### config.mk
export PLATFORM = ihp-sg13g2
export DESIGN_NAME = cacheline_adaptor
export DESIGN_NICKNAME = d
export VERILOG_FILES = /design/src/rtl/cacheline_adaptor.sv
export SDC_FILE = /design/constraint.sdc
export NUM_CORES = 1
export LEC_CHECK = 0
export ABC_AREA = 1
export BUFFER_PORTS_ARGS = -buffer_cell sg13g2_buf_4
export CELL_PAD_IN_SITES_DETAIL_PLACEMENT = 0
export CELL_PAD_IN_SITES_GLOBAL_PLACEMENT = 1
export CORE_MARGIN = 20
export CORE_UTILIZATION = 43
export DETAILED_ROUTE_END_ITERATION = 12
export GPL_ROUTABILITY_DRIVEN = 0
export PLACE_DENSITY = 0.89
export SETUP_SLACK_MARGIN = 0.2
export SYNTH_ARGS = -nofsm -noshare
export SYNTH_HDL_FRONTEND = slang
export SYNTH_SLANG_ARGS = --single-unit
### constraint.sdc
create_clock -name clk -period 1.35 [get_ports clk]
set_input_delay 0.135 -clock clk [delete_from_list [all_inputs] [get_ports clk]]
set_output_delay 0.135 -clock clk [all_outputs]
set_load 0.005 [all_outputs]
### src/rtl/cacheline_adaptor.sv
`default_nettype none
// ============================================================================
//  Module      : cacheline_adaptor
//  Description : Bridges a line-wide cache request interface to a burst-based
//                physical memory interface. A line read is assembled from
//                num_beats memory beats; a line write is split into num_beats
//                beats. Each beat advances only when memory acknowledges it
//                with resp_i.
//
//  Ports
//    clk        : clock, all state updates on the rising edge
//    rst        : synchronous active-high reset
//    line_i     : write line from the cache
//    line_o     : assembled read line returned to the cache
//    address_i  : request address from the cache
//    read_i     : line read request (held until resp_o)
//    write_i    : line write request (held until resp_o), wins over read_i
//    resp_o     : single-cycle completion pulse to the cache
//    burst_i    : read beat from memory
//    burst_o    : write beat to memory
//    address_o  : line-aligned burst address to memory
//    read_o     : burst read request to memory
//    write_o    : burst write request to memory
//    resp_i     : per-beat acknowledge from memory
//
//  Revision    : 1.0 - initial release
// ============================================================================
module cacheline_adaptor #(
    parameter int s_line    = 256,
    parameter int s_burst   = 64,
    parameter int num_beats = s_line / s_burst
) (
    input  logic               clk,
    input  logic               rst,
    input  logic [s_line-1:0]  line_i,
    output logic [s_line-1:0]  line_o,
    input  logic [31:0]        address_i,
    input  logic               read_i,
    input  logic               write_i,
    output logic               resp_o,
    input  logic [s_burst-1:0] burst_i,
    output logic [s_burst-1:0] burst_o,
    output logic [31:0]        address_o,
    output logic               read_o,
    output logic               write_o,
    input  logic               resp_i
);

    localparam int c_cnt_w = (num_beats > 1) ? $clog2(num_beats) : 1;

    localparam logic [2:0] c_st_idle       = 3'd0;
    localparam logic [2:0] c_st_read       = 3'd1;
    localparam logic [2:0] c_st_read_done  = 3'd2;
    localparam logic [2:0] c_st_write      = 3'd3;
    localparam logic [2:0] c_st_write_done = 3'd4;

    localparam logic [c_cnt_w-1:0] c_last_beat = c_cnt_w'(num_beats - 1);

    // Memory bursts are always issued from a 32-byte aligned address.
    localparam logic [31:0] c_addr_mask = 32'hFFFF_FFE0;

    logic [2:0]         r_state;
    logic [c_cnt_w-1:0] r_cnt;
    logic [31:0]        r_address;
    logic [s_line-1:0]  r_line;
    logic [s_line-1:0]  r_wline;
    logic [s_burst-1:0] w_wbeat;

    // Select the write beat addressed by the beat counter.
    always_comb begin
        w_wbeat = '0;
        for (int k = 0; k < num_beats; k++) begin
            if (r_cnt == c_cnt_w'(k)) begin
                w_wbeat = r_wline[k*s_burst +: s_burst];
            end
        end
    end

    always_ff @(posedge clk) begin
        if (rst) begin
            r_state   <= c_st_idle;
            r_cnt     <= '0;
            r_address <= '0;
            r_line    <= '0;
            r_wline   <= '0;
        end else begin
            case (r_state)
                c_st_idle: begin
                    if (write_i) begin
                        r_address <= address_i & c_addr_mask;
                        r_wline   <= line_i;
                        r_cnt     <= '0;
                        r_state   <= c_st_write;
                    end else if (read_i) begin
                        r_address <= address_i & c_addr_mask;
                        r_cnt     <= '0;
                        r_state   <= c_st_read;
                    end
                end

                c_st_read: begin
                    if (resp_i) begin
                        for (int k = 0; k < num_beats; k++) begin
                            if (r_cnt == c_cnt_w'(k)) begin
                                r_line[k*s_burst +: s_burst] <= burst_i;
                            end
                        end
                        // Counter holds on the final beat so it never wraps.
                        if (r_cnt == c_last_beat) begin
                            r_state <= c_st_read_done;
                        end else begin
                            r_cnt <= r_cnt + 1'b1;
                        end
                    end
                end

                c_st_write: begin
                    if (resp_i) begin
                        if (r_cnt == c_last_beat) begin
                            r_state <= c_st_write_done;
                        end else begin
                            r_cnt <= r_cnt + 1'b1;
                        end
                    end
                end

                c_st_read_done:  r_state <= c_st_idle;
                c_st_write_done: r_state <= c_st_idle;
                default:         r_state <= c_st_idle;
            endcase
        end
    end

    // Outputs are forced quiet while reset is asserted so they are defined
    // even before the first reset edge has loaded the state register.
    assign read_o    = !rst && (r_state == c_st_read);
    assign write_o   = !rst && (r_state == c_st_write);
    assign resp_o    = !rst && ((r_state == c_st_read_done) || (r_state == c_st_write_done));
    assign burst_o   = write_o ? w_wbeat : '0;
    assign address_o = r_address;
    assign line_o    = r_line;

endmodule
`default_nettype wire

* Word-level counts from Yosys, hierarchy flattened
Index checks and enable logic that the tools add are counted.
** Cells by class
- Add/subtract/negate cells :: 1
- Mux-type cells :: 19
- Reductions and logical operators :: 18
- Equality and inequality tests :: 14
** Operator list (number)
- $mux W64 :: 5
- $mux W32 :: 2
- $mux W3 :: 6
- $reduce_and A3 Y1 :: 4
- $ne A2 B2 Y1 const B :: 5
- $pmux W3 S3 :: 1
- $mux W2 :: 4
- $eq A3 B2 Y1 const B :: 2
- $reduce_and A5 Y1 :: 1
- $eq A2 B2 Y1 const B :: 2
- $pmux W2 S2 :: 1
- $reduce_and A2 Y1 :: 2
- $reduce_and A4 Y1 :: 1
- $reduce_bool A2 Y1 :: 2
- $eq A3 B1 Y1 const B :: 1
- $eq A3 B3 Y1 const B :: 1
- $logic_and A1 B1 Y1 :: 3
- $logic_not A3 Y1 :: 1
- $ne A3 B3 Y1 const B :: 1
- $add A2 B1 Y2 const B :: 1
- $eq A2 B1 Y1 const B :: 1
- $logic_not A2 Y1 :: 1
- $ne A2 B1 Y1 const B :: 1
- $reduce_or A2 Y1 :: 1
- 2 further kinds :: 2
** Word-level totals
- Register bits :: 549
- Logic and storage cells :: 60
- Input port bits :: 357
- Output and inout port bits :: 355

* Depth between registers and ports, before layout
Gate-level depths: netlist of run 1.
- Word-level depth :: 6
- Depth in mapped cells :: 9
- Gate-level depth less buffers :: 7

* Worst setup path before layout of run 1
Ideal clock, no wire load.
- Kind :: register to register
- From :: register r_state[2]
- To :: register r_wline[175]
- Data arrival time :: 0.880 ns
- Setup time :: 0.122 ns
- Clock period less this slack :: 1.002 ns
- Data required time :: 1.228 ns
- Cell stages (with the launch flop) :: 9
- Path slack :: 0.348 ns
- Path buffers :: 5
- Cells stage by stage :: dfrbpq_1 -> buf_8 -> nor3_2 -> nand2_2 -> buf_8 -> buf_16 -> buf_16 -> buf_16 -> a21oi_2
** Between the ends
- Word-level cells in the longest chain between the ends :: 2
** RTL lines
- start, declared :: line 62 : logic [2:0] r_state;
- start signal, assigned :: line 81 : r_state <= c_st_idle;
- start signal, assigned :: line 93 : r_state <= c_st_write;
- start signal, assigned :: line 97 : r_state <= c_st_read;
- $logic_not A3 Y1 :: line 87 : case (r_state)
- $reduce_and A2 Y1 (no source line)
- end signal, assigned :: line 91 : r_wline <= line_i;
- end, declared :: line 66 : logic [s_line-1:0] r_wline;
No other way between the ends.
A chain may end at the register's enable or synchronous reset.

* Worst setup path in the final report of run 1
- From :: register r_state[0]
- To :: register r_state[2]
** Between the ends
- Word-level cells in the longest chain between the ends :: 3
- Elaborated cells between the ends (all ways) :: 10
- Classes of those cells :: 7 x eq/ne; 1 x mux; 2 x reduce/logical
** RTL lines (line)
- $eq A3 B2 Y1, or another cell as far along :: 87
- $ne A2 B2 Y1 (no source line) / $ne A3 B3 Y1 (equally long branches)
- $reduce_and A5 Y1 (no source line)
Parallel ways exist; a longest one is shown, timed or not.

==> impl_metrics.csv, run 1 <==
group,metric,value,unit
outcome,result_of_the_run,"finished with violations",
outcome,failed_checks,"max-fanout violations, negative setup slack",
run,max-cap-violations,0,
floorplan,floorplan.io_pins,712,
synthesis,synth_top_flop_cell,"sg13g2_dfrbpq_1",
floorplan,floorplan.die.height,376.5,um
floorplan,nWellTaps,0,
synthesis,yosys.area.top_type,"sg13g2_dfrbpq_1",
sta,worst_hold_slack,0.03460,ns
pwr,internal_power,0.04093,W
sta,postLayoutSetupSlackWorst,-0.1068,ns
sta,max_fanout_violation_count,1,
pwr,total_switching_power,0.01090,W
pwr,peakVddDrop,12.53,mV
cts,cts_num_sinks,544,
placement,dpl-instance-area,0.06324,sq mm
synthesis,post_synth_num_cell_types,26,
sta,relSlewSlack,90.18,%
drt,drc,0,
cts,tritoncts,"done",
global_route,first_global_vias,26790,
sta,maxSlewViolCount,0,
drt,routed-wl-metal3,66460,um
sta,timing.final.crit_share,107.9,%
drt,detailroute.via_count,26950,
global_route,initial_antenna_violation_count,1,
setup_path,cp.arrival,1.66,ns
synthesis,post_synth.cell_area_avg,16.55,sq um
cts,cts-buffers-inserted,85,
pwr,sequential_power_share,48.2,%
global_route,grt_remaining_overflow,0,
setup_path,worst_setup_path_start_kind,"flop",
drt,drt-wirelength-per-cell,29.92,um
synthesis,synth_seq_area_share,54.74,%
pwr,static-leakage-power,2945,nW
sta,fmax,686.4,MHz
drt,wl_metal2,73980,um
cts,max-clock-path-buffers,3,
synthesis,post_synth_instance_area,0.04869,sq mm
setup_path,crit_path_end_kind,"flop",
setup_path,criticalPathCategory,"flop to flop",
finish,design_area,0.07882,sq mm
synthesis,yosys-top-cells-area,"sg13g2_dfrbpq_1, sg13g2_o21ai_1, sg13g2_a21oi_1",
setup_path,critPathRequiredTime,1.55,ns
floorplan,core,0.1118,sq mm
sta,worst_margin_pin_slew,0.2462,ns
sta,setup_repair_after_global_routing_missed_its_margin,"yes",
sta,setup_viol,161,
drt,metal4_wirelength,5588,um
finish,n_antenna_cell,0,
finish,total_of_fill_cells_in_the_finished_design,4632,
floorplan,initial_utilization,43.56,%
finish,layout-drive-gt1-share,28.39,%
finish,area_added_between_synthesis_and_finish,61.88,%
cts,clockRootBuffer,"sg13g2_buf_16",
global_route,largest_net_degree_at_the_start_of_global_routing,17,
global_route,grtUsageTotal,12.62,%
synthesis,yosys_register_bits,544,
drt,avgViaCountPerCell,5.517,
synthesis,synth.top_cell.area_share,54.74,%
sta,clock_skew,0.01130,ns
pwr,share_comb_of_total_power,21.8,%
min_path,worst_hold_path_type,"input pin to flop",
drt,postRouteAntennaNets,0,
placement,place.port_buffers,701,
synthesis,synth-warning-count,1,
sta,final-hold-violation-count,0,
cts,path_clk_slew,0.02,ns
drt,number_of_detailed_route_iterations_in_the_first_pass,5,
setup_path,path_max_fanout,3,
placement,place_hpwl,106500,um
finish,finish.net_count,5232,
synthesis,most_frequent_cell_after_synthesis,"sg13g2_dfrbpq_1",
synthesis,post_synth_top_cells,"sg13g2_dfrbpq_1, sg13g2_inv_1, sg13g2_nor2_1, sg13g2_o21ai_1, sg13g2_a21oi_1",
floorplan,die_width,376.5,um
synthesis,synthesized_instance_count,2942,
pwr,clock_power_share,30.1,%
sta,final_period_minus_worst_setup_slack,1.457,ns
pwr,switching_share,21.03,%
global_route,grt_first_pass_wirelength,206300,um
floorplan,rows,88,
drt,drt_wl_total,146100,um
floorplan,dieArea,0.1418,sq mm
drt,drt_iter0_drc,1519,
cts,worst_skew_pair.late_latency,0.34,ns
placement,place_worst_setup_slack,-0.08818,ns
pwr,power.density_cell_area,657.7,mW/mm^2
cts,clock_tree.htree_level_count,4,
## worst max-delay path, cell delays in order (launching register included)
cell	delay, ns
sg13g2_dfrbpq_2	0.19
sg13g2_inv_4	0.03
sg13g2_nor2_2	0.07
sg13g2_nand2_2	0.07
sg13g2_buf_1	0.07
sg13g2_buf_1	0.06
sg13g2_buf_1	0.06
sg13g2_buf_1	0.07
sg13g2_buf_1	0.07
sg13g2_buf_1	0.06
sg13g2_buf_1	0.06
sg13g2_buf_1	0.06
sg13g2_buf_1	0.06
sg13g2_buf_1	0.06
sg13g2_buf_1	0.06
sg13g2_buf_1	0.07
sg13g2_buf_1	0.07
sg13g2_buf_2	0.07
sg13g2_nor3_2	0.07
## cells in the final DEF (no fill, tap or decap)
master and instances:
sg13g2_a21oi_1 287, sg13g2_a21oi_2 127, sg13g2_a22oi_1 128, sg13g2_buf_1 308
sg13g2_buf_16 209, sg13g2_buf_2 70, sg13g2_buf_4 699, sg13g2_buf_8 130
sg13g2_dfrbpq_1 539, sg13g2_dfrbpq_2 5, sg13g2_dlygate4sd3_1 253, sg13g2_inv_1 413
sg13g2_inv_4 6, sg13g2_inv_8 1, sg13g2_nand2_1 203, sg13g2_nand2_2 8
sg13g2_nand3_1 4, sg13g2_nand3b_1 1, sg13g2_nand4_1 192, sg13g2_nor2_1 270
sg13g2_nor2_2 124, sg13g2_nor2b_1 3, sg13g2_nor2b_2 4, sg13g2_nor3_2 4
sg13g2_o21ai_1 348, sg13g2_tiehi 544, sg13g2_tielo 5
## registers in the layout (all words and copies together) (netlist names)
name and count:
line_o 256, r_wline 256, address_o 27, r_state 3, r_cnt 2
## power by group through the flow
| stage | sequential, W | clock (W) | combinational, W |
|---|---|---|---|
| 2_1_floorplan | 0.0249 | 0 | 0.00466 |
| 3_3_place_gp | 0.0250 | 0 | 0.00716 |
| 3_5_place_dp | 0.0251 | 0 | 0.00727 |
| 4_1_cts | 0.0249 | 0.0156 | 0.00942 |
| 5_1_grt | 0.0251 | 0.0162 | 0.0120 |
| 6_report | 0.0250 | 0.0156 | 0.0113 |
## metal layers
metal	vias to the layer above	track usage [%]	share of wire, %
Metal1	13560	-	-
Metal2	12500	30.02	51
Metal3	878	21.04	45
Metal4	16	0.3012	3.8
Metal5	-	0	0.075
## what timing repair did
action                                 4_1_cts  5_1_grt
resized for setup                          376      341
gates cloned                                 0        0
setup endpoints to repair                  580      603
pin swaps                                  114      184
hold buffers                               252        1
endpoints found under the hold margin      253        1
setup buffers                               68       59
## path summary, 6_finish.rpt
| kind | startpoint | to | slack (ns) | cells past startpoint |
|---|---|---|---|---|
| setup / recovery | r_state[0] | r_state[2] | -0.11 | 18 |
| hold / removal | line_i[49] | r_wline[49] | 0.03 | 3 |
| setup reg to reg | r_state[0] | r_state[2] | -0.11 | 18 |
| hold reg to reg | address_o[14] | address_o[14] | 0.29 | 2 |
## per-stage QoR
step           utilization (%)  power, W  TNS, ns  instances
3_5_place_dp             56.58   0.03234   -1.135       4408
2_1_floorplan                -   0.02953        0       3489
5_1_grt                  70.52   0.05332   -25.86       4885
3_3_place_gp             56.55   0.03217        0       4404
4_1_cts                  67.33   0.04992   -4.176       4825
6_report                 70.52   0.05184   -5.798       4885
## layout make-up
| cell class | instances | area (sq um) | area share [%] |
|---|---|---|---|
| clock buffer | 97 | 4400 | 5.582 |
| inverter | 420 | 2332 | 2.958 |
| multi-input combinational | 1703 | 16150 | 20.49 |
| sequential | 544 | 26660 | 33.82 |
| tie | 549 | 3984 | 5.055 |
| timing repair buffer | 1572 | 25290 | 32.09 |
## cell families after synthesis
family,after synthesis,synth area share (%)
compound gates,890,17.95
buf+inv,693,13.57
flops,544,54.74
other cells,2,0.02981
simple gates,813,13.71
Note: power is estimated with default switching activity, not from simulation.
==> run 2, diff against run 1 <==
- clock period: 1.35 -> 1.4 ns (I/O delays scaled with it)
==> impl_metrics.csv, run 2 (synthesized netlist as in run 1, its figures left out) <==
group,metric,value,unit
drt,metal4_wirelength,8697,um
cts,clockRootBuffer,"sg13g2_buf_16",
sta,worst_hold_slack,0.03249,ns
sta,worst_margin_pin_slew,0.2607,ns
drt,wl_metal2,77000,um
outcome,result_of_the_run,"finished with violations",
drt,drt-wirelength-per-cell,31.62,um
sta,setup_viol,61,
finish,finish.net_count,5194,
cts,clock_tree.htree_level_count,4,
min_path,worst_hold_path_type,"input pin to flop",
finish,area_added_between_synthesis_and_finish,64.29,%
finish,layout.cells.most_common,"sg13g2_buf_4",
finish,design_area,0.07999,sq mm
pwr,static-leakage-power,2939,nW
sta,timing.final.crit_share,108.6,%
global_route,grt_first_pass_wirelength,203700,um
drt,number_of_detailed_route_iterations_in_the_first_pass,5,
sta,postLayoutSetupSlackWorst,-0.1199,ns
cts,tritoncts,"done",
placement,placedCellCount,4373,
global_route,grtUsageTotal,12.48,%
cts,path_clk_slew,0.03,ns
global_route,grt_remaining_overflow,0,
floorplan,initial_utilization,43.56,%
min_path,timing.hold.worst_endpoint,"r_wline[175]",
setup_path,timing.rr.end,"r_state[2]",
global_route,initial_antenna_violation_count,0,
finish,most-common-layout-cells,"sg13g2_buf_4, sg13g2_tiehi, sg13g2_dfrbpq_1, sg13g2_inv_1, sg13g2_o21ai_1",
floorplan,rows,88,
setup_path,path_max_fanout,2,
cts,worst_skew_pair.late_latency,0.34,ns
floorplan,floorplan.io_pins,712,
pwr,power.density_cell_area,638.2,mW/mm^2
drt,routed-wl-metal3,67260,um
floorplan,core,0.1118,sq mm
drt,detailroute.via_count,27660,
cts,cts-buffers-inserted,85,
setup_path,cp.arrival,1.72,ns
sta,setup_repair_after_global_routing_missed_its_margin,"yes",
global_route,largest_net_degree_at_the_start_of_global_routing,17,
cts,max-clock-path-buffers,3,
placement,place_hpwl,106400,um
floorplan,dieArea,0.1418,sq mm
placement,dpl-instance-area,0.06264,sq mm
setup_path,setup.reg_to_reg.worst_slack,-0.12,ns
floorplan,die_width,376.5,um
sta,clock_skew,0.01468,ns
sta,max_fanout_violation_count,1,
sta,fmax,658.0,MHz
cts,cts_num_sinks,544,
setup_path,crit_path_end_kind,"flop",
setup_path,criticalPathCategory,"flop to flop",
setup_path,critPathRequiredTime,1.60,ns
sta,relSlewSlack,89.60,%
drt,postRouteAntennaNets,0,
drt,drt_wl_total,153200,um
placement,place_worst_setup_slack,-0.06188,ns
setup_path,worst_r2r_path_depth,18,
drt,drc,0,
finish,layoutNonFillerInstCount,4847,
min_path,hp-start,"line_i[175]",
finish,layout-drive-gt1-share,29.92,%
floorplan,nWellTaps,0,
setup_path,critical_path.reg2reg.startpoint,"r_state[0]",
setup_path,worst_setup_path_start_kind,"flop",
run,max-cap-violations,0,
drt,drt_iter0_drc,1982,
sta,final_period_minus_worst_setup_slack,1.520,ns
floorplan,floorplan.die.height,376.5,um
sta,final-hold-violation-count,0,
pwr,totalPowerFinal,0.05105,W
sta,maxSlewViolCount,0,
outcome,failed_checks,"max-fanout violations, negative setup slack",
placement,place.port_buffers,701,
global_route,first_global_vias,26650,
min_path,cell_depth_of_the_worst_min_delay_path,3,
finish,n_antenna_cell,0,
drt,avgViaCountPerCell,5.706,
pwr,peakVddDrop,17.45,mV
-- run 2: what timing repair did --
item	in CTS	in global routing
endpoints found under the hold margin	230	3
hold buffers	229	3
gates resized for setup	390	554
pin swaps	86	184
setup buffers	58	87
endpoints found under the setup margin	427	590
-- run 2: worst max-delay path by stage --
stage,from,end,slack (ns),depth (start not counted)
floorplan,r_state[2],r_wline[175],0.40,8
global placement,r_cnt[1],line_o[143],0.009,8
detailed placement,r_state[2],line_o[153],-0.06,8
CTS,r_cnt[1],burst_o[15],-0.07,8
global route,r_state[0],r_state[2],-0.22,18
finish,r_state[0],r_state[2],-0.12,18
-- run 2: through the flow --
stage | utilization [%] | setup TNS [ns]
6_report | 71.57 | -1.023
5_1_grt | 71.57 | -11.68
4_1_cts | 66.34 | -1.405
3_5_place_dp | 56.05 | -0.2768
3_3_place_gp | 56.04 | 0
2_1_floorplan | - | 0
-- run 2: area by class of cell --
type	instances	area, sq um
Timing Repair Buffer	1534	26350
Tie cell	549	3984
Sequential cell	544	26660
Clock buffer	97	4400
Inverter	420	2317
Fill cell	4391	31780
Multi-Input combinational cell	1703	16280
-- run 2: routing by layer --
metal	global-route usage, %	share of wire (%)	vias up
Metal4	0.5523	5.7	24
Metal1	-	-	13500
Metal5	0.03340	0.18	-
Metal3	20.74	44	1212
Metal2	29.45	50	12920
-- run 2: report_power, final --
part	total, W	internal [W]	switching (W)
Combinational	0.0119	0.00666	0.00522
Sequential	0.0241	0.0234	0.000701
Clock	0.0151	0.0101	0.00501
Total	0.0510	0.0401	0.0109
-- run 2: critical path: stages (launching register included) --
cell and delay, ns:
sg13g2_dfrbpq_2 0.20, sg13g2_inv_4 0.03, sg13g2_nor2_2 0.07, sg13g2_nand2_2 0.08, sg13g2_buf_1 0.08, sg13g2_buf_1 0.06, sg13g2_buf_1 0.07, sg13g2_buf_1 0.07
sg13g2_buf_1 0.06, sg13g2_buf_1 0.07, sg13g2_buf_1 0.07, sg13g2_buf_1 0.06, sg13g2_buf_2 0.07, sg13g2_buf_1 0.07, sg13g2_buf_1 0.07, sg13g2_buf_1 0.07
sg13g2_buf_1 0.06, sg13g2_buf_2 0.07, sg13g2_nor3_2 0.05
==> run 3, diff against run 2 <==
- CTS_CLUSTER_DIAMETER: unset -> 60
- clock period: 1.4 -> 1.5 ns (I/O delays scaled with it)
==> impl_metrics.csv, run 3 (synthesized netlist as in run 1, its figures left out) <==
group,metric,value,unit
setup_path,critPathMaxStageDelay,0.20,ns
setup_path,crit_path_end_kind,"flop",
sta,final_period_minus_worst_setup_slack,1.585,ns
cts,path_clk_slew,0.03,ns
drt,detailroute.via_count,27490,
floorplan,initial_utilization,43.56,%
global_route,grt_first_pass_wirelength,204500,um
finish,area_added_between_synthesis_and_finish,62.56,%
placement,placedCellCount,4378,
placement,place_hpwl,106100,um
cts,cts-buffers-inserted,95,
floorplan,floorplan.io_pins,712,
finish,most-common-layout-cells,"sg13g2_buf_4, sg13g2_tiehi, sg13g2_dfrbpq_1, sg13g2_inv_1, sg13g2_o21ai_1",
cts,clock_tree.htree_level_count,4,
finish,layoutNonFillerInstCount,4894,
sta,relSlewSlack,89.38,%
setup_path,worst_setup_path_start_kind,"flop",
cts,tritoncts,"done",
placement,place_worst_setup_slack,0.01621,ns
setup_path,setup.reg_to_reg.worst_slack,-0.08,ns
run,max-cap-violations,0,
drt,drt_wl_total,152000,um
sta,clock_skew,0.02999,ns
sta,setup_repair_after_global_routing_missed_its_margin,"yes",
setup_path,cp.buffers_inverters,17,
sta,maxSlewViolCount,0,
floorplan,dieArea,0.1418,sq mm
drt,routed-wl-metal3,66840,um
floorplan,nWellTaps,0,
finish,finish.net_count,5215,
cts,clockRootBuffer,"sg13g2_buf_16",
global_route,grt_remaining_overflow,0,
setup_path,critPathRequiredTime,1.69,ns
setup_path,criticalPathCategory,"flop to flop",
setup_path,critical_path_cell_count,20,
drt,number_of_detailed_route_iterations_in_the_first_pass,5,
floorplan,core,0.1118,sq mm
outcome,result_of_the_run,"finished with violations",
drt,wl_metal2,78210,um
floorplan,rows,88,
setup_path,worst_r2r_path_depth,20,
min_path,worst_hold_path_type,"input pin to flop",
pwr,static-leakage-power,2946,nW
sta,max_fanout_violation_count,1,
finish,layout.cells.most_common,"sg13g2_buf_4",
drt,drc,0,
drt,drt_iter0_drc,1862,
global_route,first_global_vias,26740,
sta,final-hold-violation-count,0,
sta,worst_margin_pin_slew,0.2664,ns
global_route,largest_net_degree_at_the_start_of_global_routing,17,
global_route,initial_antenna_violation_count,1,
pwr,totalPowerFinal,0.04774,W
finish,n_antenna_cell,0,
setup_path,crit_path_cell_trace,"inv_4 > nor2_2 > nand2_2 > buf_1 > buf_1 > buf_1 > buf_1 > buf_1 > buf_1 > buf_1 > buf_1 > buf_1 > buf_1 > buf_1 > buf_1 > buf_1 > buf_1 > buf_1 > buf_2 > nor3_2",
sta,timing.final.crit_share,105.7,%
pwr,peakVddDrop,14.17,mV
cts,max-clock-path-buffers,3,
setup_path,cp.arrival,1.78,ns
setup_path,critical-path-slowest-cell,"sg13g2_dfrbpq_2",
floorplan,floorplan.die.height,376.5,um
floorplan,die_width,376.5,um
cts,cts_num_sinks,544,
setup_path,path_max_fanout,2,
drt,avgViaCountPerCell,5.617,
drt,metal4_wirelength,6834,um
setup_path,cp_top_family,"buffers and inverters",
setup_path,cpMostUsedCell,"sg13g2_buf_1",
finish,layout-drive-gt1-share,28.20,%
sta,postLayoutSetupSlackWorst,-0.08494,ns
finish,post-route-util,70.81,%
sta,setup_viol,2,
min_path,cell_depth_of_the_worst_min_delay_path,3,
placement,place.port_buffers,701,
pwr,power.density_cell_area,603.2,mW/mm^2
sta,fmax,630.9,MHz
drt,postRouteAntennaNets,0,
global_route,grtUsageTotal,12.50,%
drt,drt-wirelength-per-cell,31.07,um
cts,worst_skew_pair.late_latency,0.35,ns
outcome,failed_checks,"max-fanout violations, negative setup slack",
-- run 3: changes by cell type in the layout (fill, tap and decap cells not counted), moves of 18 or more --
cell                  before  now
sg13g2_buf_16            234  207
sg13g2_dlygate4sd3_1     232  265
sg13g2_buf_1             241  286
sg13g2_inv_1             413  431
sg13g2_a21oi_2           171  150
sg13g2_a21oi_1           243  264
-- run 3: what timing repair did --
item / CTS / global route
endpoints found under the hold margin: 253 / 13
gates resized for setup: 290 / 495
hold buffers: 252 / 13
pin swaps: 64 / 146
setup buffers: 49 / 69
endpoints found under the setup margin: 294 / 436
-- run 3: area by class of cell --
class | count | area [sq um]
repair buffers | 1545 | 25090
multi-input cells | 1703 | 16160
clock inverters | 23 | 139.7
clock buffers | 110 | 4794
fillers | 4516 | 32620
inverters | 420 | 2315
tie cells | 549 | 3984
flip-flops and latches | 544 | 26660
-- run 3: routing by layer --
metal | vias up | global-route usage, % | part of all wire, %
Metal4 | 13 | 0.2038 | 4.5
Metal1 | 13540 | - | -
Metal3 | 1048 | 20.99 | 44
Metal5 | - | 0 | 0.098
Metal2 | 12890 | 29.63 | 51
-- run 3: tightest hold or removal path: cells and delay by family --
family	cells	cell delay (ns)
compound gates	2	0.14
buf+inv	1	0.07
-- run 3: worst paths after layout --
check,startpoint,to
worst max-delay path,r_state[0],r_state[2]
worst min register to register,r_wline[49],r_wline[49]
worst min-delay path,burst_i[62],line_o[254]
worst max register to register,r_state[0],r_state[2]
-- run 3: where the power goes --
part | switching (W) | total, W | internal [W]
clock | 0.00491 | 0.0152 | 0.0103
sequential | 0.000638 | 0.0225 | 0.0218
combinational | 0.00467 | 0.0101 | 0.00541
total | 0.0102 | 0.0477 | 0.0375
-- run 3: through the flow --
stage	hold WS, ns	instance area [sq um]	setup TNS (ns)
after floorplan	0.2656	52660	0
after global placement	0.2755	62590	0
after detailed placement	0.2794	62590	0
after CTS	0.0004211	74320	0
after global routing	-0.08657	79150	-6.433
final	0.04960	79150	-0.09813
